### src/rtl/sid_filter_mc.sv
// sid_filter_mc
// Time-multiplexed SID state-variable filter. One shared signed 16x16
// multiplier serves CHANNELS independent filter state sets; each accepted
// request runs one filter update (BP, LP, HP) followed by volume mixing (MIX)
// and reports the result with a one-cycle done pulse. Results saturate.
//
// Ports:
//   clk, rst          clock, synchronous active-high reset
//   start, ch         request pulse (sampled only in IDLE) and channel index
//   w0, q_inv         signed cutoff coefficient, unsigned 1/Q << 8
//   vi, vd            signed filter input sum, signed direct-path sum
//   mode, vol         output select {hp, bp, lp}, master volume
//   busy, done        sequence in progress, result valid pulse
//   vlp_o/vbp_o/vhp_o updated state of the served channel
//   audio_o           volume-scaled mixer output
module sid_filter_mc #(
    parameter int  CHANNELS = 4,
    parameter int  DATA_W   = 24,
    localparam int CH_W     = (CHANNELS > 1) ? $clog2(CHANNELS) : 1
) (
    input  logic                     clk,
    input  logic                     rst,
    input  logic                     start,
    input  logic [CH_W-1:0]          ch,
    input  logic signed [15:0]       w0,
    input  logic [8:0]               q_inv,
    input  logic signed [DATA_W-1:0] vi,
    input  logic signed [DATA_W-1:0] vd,
    input  logic [2:0]               mode,
    input  logic [3:0]               vol,
    output logic                     busy,
    output logic                     done,
    output logic signed [DATA_W-1:0] vlp_o,
    output logic signed [DATA_W-1:0] vbp_o,
    output logic signed [DATA_W-1:0] vhp_o,
    output logic signed [DATA_W-1:0] audio_o
);

    localparam int S  = DATA_W - 16;
    localparam int SH = 33 - DATA_W;
    // Working width large enough for q_inv*hi(x) minus two DATA_W terms
    // and for the four-term mixer sum.
    localparam int WW = DATA_W + 18;

    localparam logic [2:0] ST_IDLE = 3'd0;
    localparam logic [2:0] ST_BP   = 3'd1;
    localparam logic [2:0] ST_LP   = 3'd2;
    localparam logic [2:0] ST_HP   = 3'd3;
    localparam logic [2:0] ST_MIX  = 3'd4;

    localparam int unsigned CHN = CHANNELS;
    localparam logic [CH_W:0] CH_LIMIT = CHN[CH_W:0];

    localparam logic signed [WW-1:0] D_MAX   = {{(WW-DATA_W+1){1'b0}}, {(DATA_W-1){1'b1}}};
    localparam logic signed [WW-1:0] D_MIN   = {{(WW-DATA_W+1){1'b1}}, {(DATA_W-1){1'b0}}};
    localparam logic signed [WW-1:0] A16_MAX = {{(WW-15){1'b0}}, {15{1'b1}}};
    localparam logic signed [WW-1:0] A16_MIN = {{(WW-15){1'b1}}, {15{1'b0}}};

    function automatic logic signed [WW-1:0] ext(input logic signed [DATA_W-1:0] x);
        return {{(WW-DATA_W){x[DATA_W-1]}}, x};
    endfunction

    function automatic logic signed [DATA_W-1:0] sat(input logic signed [WW-1:0] x);
        logic signed [WW-1:0] y;
        if (x > D_MAX) begin
            y = D_MAX;
        end else if (x < D_MIN) begin
            y = D_MIN;
        end else begin
            y = x;
        end
        return y[DATA_W-1:0];
    endfunction

    logic [2:0]               state_q, state_d;
    logic                     busy_q, busy_d;
    logic                     done_q, done_d;
    logic                     accept;
    logic [CH_W-1:0]          ch_q;
    logic signed [15:0]       w0_q;
    logic [8:0]               qInv_q;
    logic signed [DATA_W-1:0] vi_q, vd_q;
    logic [2:0]               mode_q;
    logic [3:0]               vol_q;
    logic signed [DATA_W-1:0] vbpNew_q, vlpNew_q, vhpNew_q;
    logic signed [DATA_W-1:0] vlpMem_q [CHANNELS];
    logic signed [DATA_W-1:0] vbpMem_q [CHANNELS];
    logic signed [DATA_W-1:0] vhpMem_q [CHANNELS];

    logic signed [15:0]       mulA, mulB;
    logic signed [31:0]       product;
    logic signed [WW-1:0]     prodWide, shiftedProd;
    logic signed [WW-1:0]     bpSum, lpSum, hpSum;
    logic signed [WW-1:0]     amix, ampShift;
    logic signed [15:0]       a16;

    assign busy = busy_q;
    assign done = done_q;

    // Sequencer: a request is taken only in IDLE and only for an existing
    // channel. busy stays high through the done cycle; a request accepted
    // in that cycle keeps it high without a gap.
    always_comb begin
        accept  = (state_q == ST_IDLE) && start && ({1'b0, ch} < CH_LIMIT);
        state_d = state_q;
        case (state_q)
            ST_IDLE: if (accept) state_d = ST_BP;
            ST_BP:   state_d = ST_LP;
            ST_LP:   state_d = ST_HP;
            ST_HP:   state_d = ST_MIX;
            default: state_d = ST_IDLE;
        endcase
        done_d = (state_q == ST_MIX);
        busy_d = (state_d != ST_IDLE) || done_d;
    end

    // Operand selection for the single shared multiplier. The mixer sum is
    // reduced to 16 bits with clamping before it is scaled by the volume.
    always_comb begin
        amix = ext(vd_q);
        if (mode_q[0]) amix = amix + ext(vlpNew_q);
        if (mode_q[1]) amix = amix + ext(vbpNew_q);
        if (mode_q[2]) amix = amix + ext(vhpNew_q);
        ampShift = amix >>> S;
        if (ampShift > A16_MAX) begin
            a16 = 16'sh7fff;
        end else if (ampShift < A16_MIN) begin
            a16 = 16'sh8000;
        end else begin
            a16 = ampShift[15:0];
        end

        mulA = '0;
        mulB = '0;
        case (state_q)
            ST_BP: begin
                mulA = w0_q;
                mulB = vhpMem_q[ch_q][DATA_W-1:S];
            end
            ST_LP: begin
                mulA = w0_q;
                mulB = vbpMem_q[ch_q][DATA_W-1:S];
            end
            ST_HP: begin
                mulA = {7'b0, qInv_q};
                mulB = vbpNew_q[DATA_W-1:S];
            end
            ST_MIX: begin
                mulA = {8'b0, vol_q, 4'b0};
                mulB = a16;
            end
            default: ;
        endcase
    end

    assign product     = mulA * mulB;
    assign prodWide    = {{(WW-32){product[31]}}, product};
    assign shiftedProd = prodWide >>> SH;
    // BP and LP both read the stored (old) state; only HP sees the new values.
    assign bpSum       = ext(vbpMem_q[ch_q]) - shiftedProd;
    assign lpSum       = ext(vlpMem_q[ch_q]) - shiftedProd;
    assign hpSum       = prodWide - ext(vlpNew_q) - ext(vi_q);

    // Request capture, per-step result registers, and writeback of the new
    // channel state and outputs at the end of the MIX cycle.
    always_ff @(posedge clk) begin
        if (rst) begin
            state_q  <= ST_IDLE;
            busy_q   <= 1'b0;
            done_q   <= 1'b0;
            ch_q     <= '0;
            w0_q     <= '0;
            qInv_q   <= '0;
            vi_q     <= '0;
            vd_q     <= '0;
            mode_q   <= '0;
            vol_q    <= '0;
            vbpNew_q <= '0;
            vlpNew_q <= '0;
            vhpNew_q <= '0;
            vlp_o    <= '0;
            vbp_o    <= '0;
            vhp_o    <= '0;
            audio_o  <= '0;
            for (int i = 0; i < CHANNELS; i++) begin
                vlpMem_q[i] <= '0;
                vbpMem_q[i] <= '0;
                vhpMem_q[i] <= '0;
            end
        end else begin
            state_q <= state_d;
            busy_q  <= busy_d;
            done_q  <= done_d;
            if (accept) begin
                ch_q   <= ch;
                w0_q   <= w0;
                qInv_q <= q_inv;
                vi_q   <= vi;
                vd_q   <= vd;
                mode_q <= mode;
                vol_q  <= vol;
            end
            case (state_q)
                ST_BP:  vbpNew_q <= sat(bpSum);
                ST_LP:  vlpNew_q <= sat(lpSum);
                ST_HP:  vhpNew_q <= sat(hpSum);
                ST_MIX: begin
                    vlpMem_q[ch_q] <= vlpNew_q;
                    vbpMem_q[ch_q] <= vbpNew_q;
                    vhpMem_q[ch_q] <= vhpNew_q;
                    vlp_o          <= vlpNew_q;
                    vbp_o          <= vbpNew_q;
                    vhp_o          <= vhpNew_q;
                    audio_o        <= sat(prodWide);
                end
                default: ;
            endcase
        end
    end

endmodule

### config.mk
export PLATFORM = ihp-sg13g2
export DESIGN_NAME = sid_filter_mc
export DESIGN_NICKNAME = d
export VERILOG_FILES = /design/src/rtl/sid_filter_mc.sv
export SDC_FILE = /design/constraint.sdc
export NUM_CORES = 2
export LEC_CHECK = 0
export BUFFER_PORTS_ARGS = -buffer_cell sg13g2_buf_4
export CAP_MARGIN = 10
export CORE_MARGIN = 24
export CORE_UTILIZATION = 45
export CTS_CLUSTER_DIAMETER = 80
export DETAILED_ROUTE_END_ITERATION = 10
export GPL_TIMING_DRIVEN = 0
export PLACE_DENSITY = 0.59
export SYNTH_ARGS = -nofsm -noshare
export SYNTH_HDL_FRONTEND = slang
export SYNTH_SLANG_ARGS = --single-unit
### constraint.sdc
create_clock -name clk -period 12.1 [get_ports clk]
set_clock_uncertainty 0.15 [all_clocks]
set_input_delay 1.815 -clock clk [delete_from_list [all_inputs] [get_ports clk]]
set_output_delay 1.815 -clock clk [all_outputs]
set_load 0.01 [all_outputs]
==> results.yml <==
placement:
  portBuffers: 181
  gp_congestion: 0.555
  dp_hpwl_microns: 279000
route:
  wl_per_cell_microns: 36.3
  drtIter0Drc: 5821
  drc_errors: 0
  drt_first_pass_iters: 5
  vias_per_cell: 6.67
  wirelength_microns: 335000
  vias: 61545
  ant_nets: 0
floorplan:
  taps: 0
  io_pins: 183
  die-area_sq_mm: 0.260
  start_util_pct: 45.4
  dieHeight_microns: 510
  fp-row-count: 121
  core_sq_mm: 0.211
  dieWidth_microns: 510
setup_path:
  r2r_slack_ns: -0.10
  max_stage_delay_ns: 0.29
  crit_path_end_kind: "register"
  path_common_cell: "buf_4"
  path_max_fanout: 8
  cp.arrival_ns: 12.24
  slowest_stage: "or4_1"
  start_kind: "register"
  cp_data_required_time_ns: 12.14
  crit_type: "reg -> reg"
sta:
  worst_pin_slew_ns: 0.718
  drv_slew: 0
  drv_fanout: 2
  worst_slack_ns: -0.100
  rsz0062_at_grt: "yes"
  fmax_mhz: 82.0
  timing.hold.ws_ns: 0.147
  period_share_pct: 101
  finalSetupViolCount: 20
  relSlewSlack_pct: 71.4
  hold_violations: 0
  min_period_ns: 12.20
yosys:
  yosysWarnings: 1
  ys_seq_elements: 513
  synthCells: 7630
  syn-cell-area_sq_mm: 0.0960
  synth_comb_area_leader: "simple AND/OR/NAND/NOR gates"
  synthXorXnorAreaFrac_pct: 11.4
  netlist.area_leader.share_pct: 26.2
  synth-main-ff-cell: "dfrbpq_1"
  synth_largest_area_cell: "dfrbpq_1"
  synth_area_leaders: "dfrbpq_1 (26%), xnor2_1 (8.8%), nand2_1 (8.4%), o21ai_1 (6.3%), a21oi_1 (5.4%)"
  ys_types: 41
  synth-simple-area-share_pct: 28.3
  synth_compound_area_share_pct: 19.2
  seq_area_frac_synth_pct: 26.2
  yosys-mux-area-fraction_pct: 4.13
  syn_avg_cell_area_sq_um: 12.6
hold_path:
  hold_path.class: "reg -> reg"
cells_and_area:
  syn_to_final_growth_pct: 20.1
  final_common_cell: "buf_1"
  drive_gt1_share_pct: 11.0
  layout.nets: 9281
  final_cell_mix: "buf_1 (1218), nand2_1 (1087), o21ai_1 (671)"
  fillCellCount: 12572
clocking:
  clk_latency_ns: 0.37
  clk_pin_slew_ns: 0.03
  cts_tree: "done"
  clock_sinks: 513
  cts_made_buffers: 89
  htreeDepth: 4
  clockRootBuffer: "buf_16"
  cts_max_path_buffers: 3
run:
  cap_violations: 0
grt:
  antenna_found_initial: 6
  grt_pass1_vias: 55581
  grt_max_degree: 17
  grt_overflow: 0
  grt_pass1_wl_microns: 461000
  grt_usage_pct: 16.0
power:
  power.leakage_nw: 6540
  finalPower_mw: 5.58
  power.density_mw_per_mm2: 48.4
  ir_worst_vdd_mv: 2.62
status:
  violations: "fanout limit, setup timing"
  status: "finished, violations left"
-- what timing repair did --
| action | 4_1_cts | 5_1_grt |
|---|---|---|
| pin swaps | 127 | 242 |
| hold endpoints to repair | 0 | 0 |
| resized for setup | 184 | 236 |
| setup endpoints to repair | 96 | 95 |
| setup buffers | 200 | 206 |
| hold buffers | 0 | 0 |
-- worst max-delay path, delay by kind of cell (launching register included) --
family	cells	cell delay (ns)
buf+inv	38	3.97
flops	1	0.17
simple gates	21	2.58
mux	2	0.29
compound gates	34	4.53
xor+xnor	2	0.33
-- through the flow --
step / instances / utilization, % / TNS, ns / cell area, sq um / setup slack (ns)
final: 9224 / 54.6 / -0.997 / 115000 / -0.100
after global routing: 9222 / 54.6 / -19.29 / 115000 / -0.653
after CTS: 9053 / 53.3 / 0 / 113000 / 0.00487
after detailed placement: 8741 / 49.9 / -129.41 / 105000 / -2.05
after global placement: 8323 / 48.4 / -5.03 / 102000 / -0.408
after floorplan: 8142 / - / 0 / 99700 / 2.00
-- final cells by class --
type,count,area (sq um),area share (%)
buffer,914,8680,7.53
antenna,2,10.9,0.00945
multi-input combinational,5891,61300,53.2
clock buffer,107,4770,4.14
timing repair buffer,990,9960,8.64
tie,513,3720,3.23
clock inverter,10,70.8,0.0614
sequential,513,25100,21.8
inverter,284,1570,1.36
-- state kept, by name, indices dropped and copies added, names as in the netlist, 2 cells and up, named ones only --
| signal | cells |
|---|---|
| vbpMem_q | 96 |
| vlpMem_q | 96 |
| vhpMem_q | 64 |
| audio_o | 24 |
| vbpNew_q | 24 |
| vbp_o | 24 |
| vd_q | 24 |
| vhpNew_q | 24 |
| vhp_o | 24 |
| vi_q | 24 |
| vlpNew_q | 24 |
| vlp_o | 24 |
| w0_q | 16 |
| qInv_q | 9 |
| vol_q | 4 |
| mode_q | 3 |
| state_q | 3 |
| ch_q | 2 |
-- power by group --
group | switching (mW) | internal (mW)
Sequential | 0.0129 | 2.36
Clock | 0.619 | 1.26
Combinational | 0.806 | 0.519
Total | 1.44 | 4.14
-- cells by family after synthesis --
group                     count (synthesis)
DFF                                     513
and+or+nand+nor                        3185
muxes                                   149
other                                     1
buffers and inverters                  1225
xor gates and xnor gates                757
AOI/OAI and AO/OA                      1800
-- worst paths after layout --
kind | endpoint | startpoint | cells after the start
setup / recovery | vhpNew_q[12] | vlpNew_q[3] | 97
hold reg to reg | audio_o[12] | audio_o[12] | 2
hold / removal | audio_o[12] | audio_o[12] | 2
setup reg to reg | vhpNew_q[12] | vlpNew_q[3] | 97
-- synth_stat cells, types with 41 or more instances --
| library cell | number |
|---|---|
| and3_1 | 41 |
| mux2_1 | 86 |
| a21o_1 | 150 |
| a221oi_1 | 210 |
| xor2_1 | 174 |
| mux4_1 | 63 |
| nor2b_1 | 78 |
| nand2b_1 | 329 |
| buf_2 | 168 |
| a22oi_1 | 173 |
| or3_1 | 55 |
| o21ai_1 | 671 |
| xnor2_1 | 583 |
| or2_1 | 97 |
| buf_1 | 615 |
| a21oi_1 | 569 |
| nand2_1 | 1114 |
| buf_4 | 121 |
| nand4_1 | 107 |
| and2_1 | 140 |
| nor4_1 | 70 |
| nand3_1 | 209 |
| inv_1 | 280 |
| dfrbpq_1 | 513 |
| nor3_1 | 145 |
| nor2_1 | 655 |
-- metal layers --
layer	vias up	share of wire, %	GRT usage, %	routed length (microns)
Metal1	28822	-	-	-
Metal2	28905	46	38.4	155000
Metal4	148	13	4.14	44800
Metal3	3670	40	23.3	134000
Metal5	-	0.47	0.0442	1590
(Power assumes the default switching activity.)
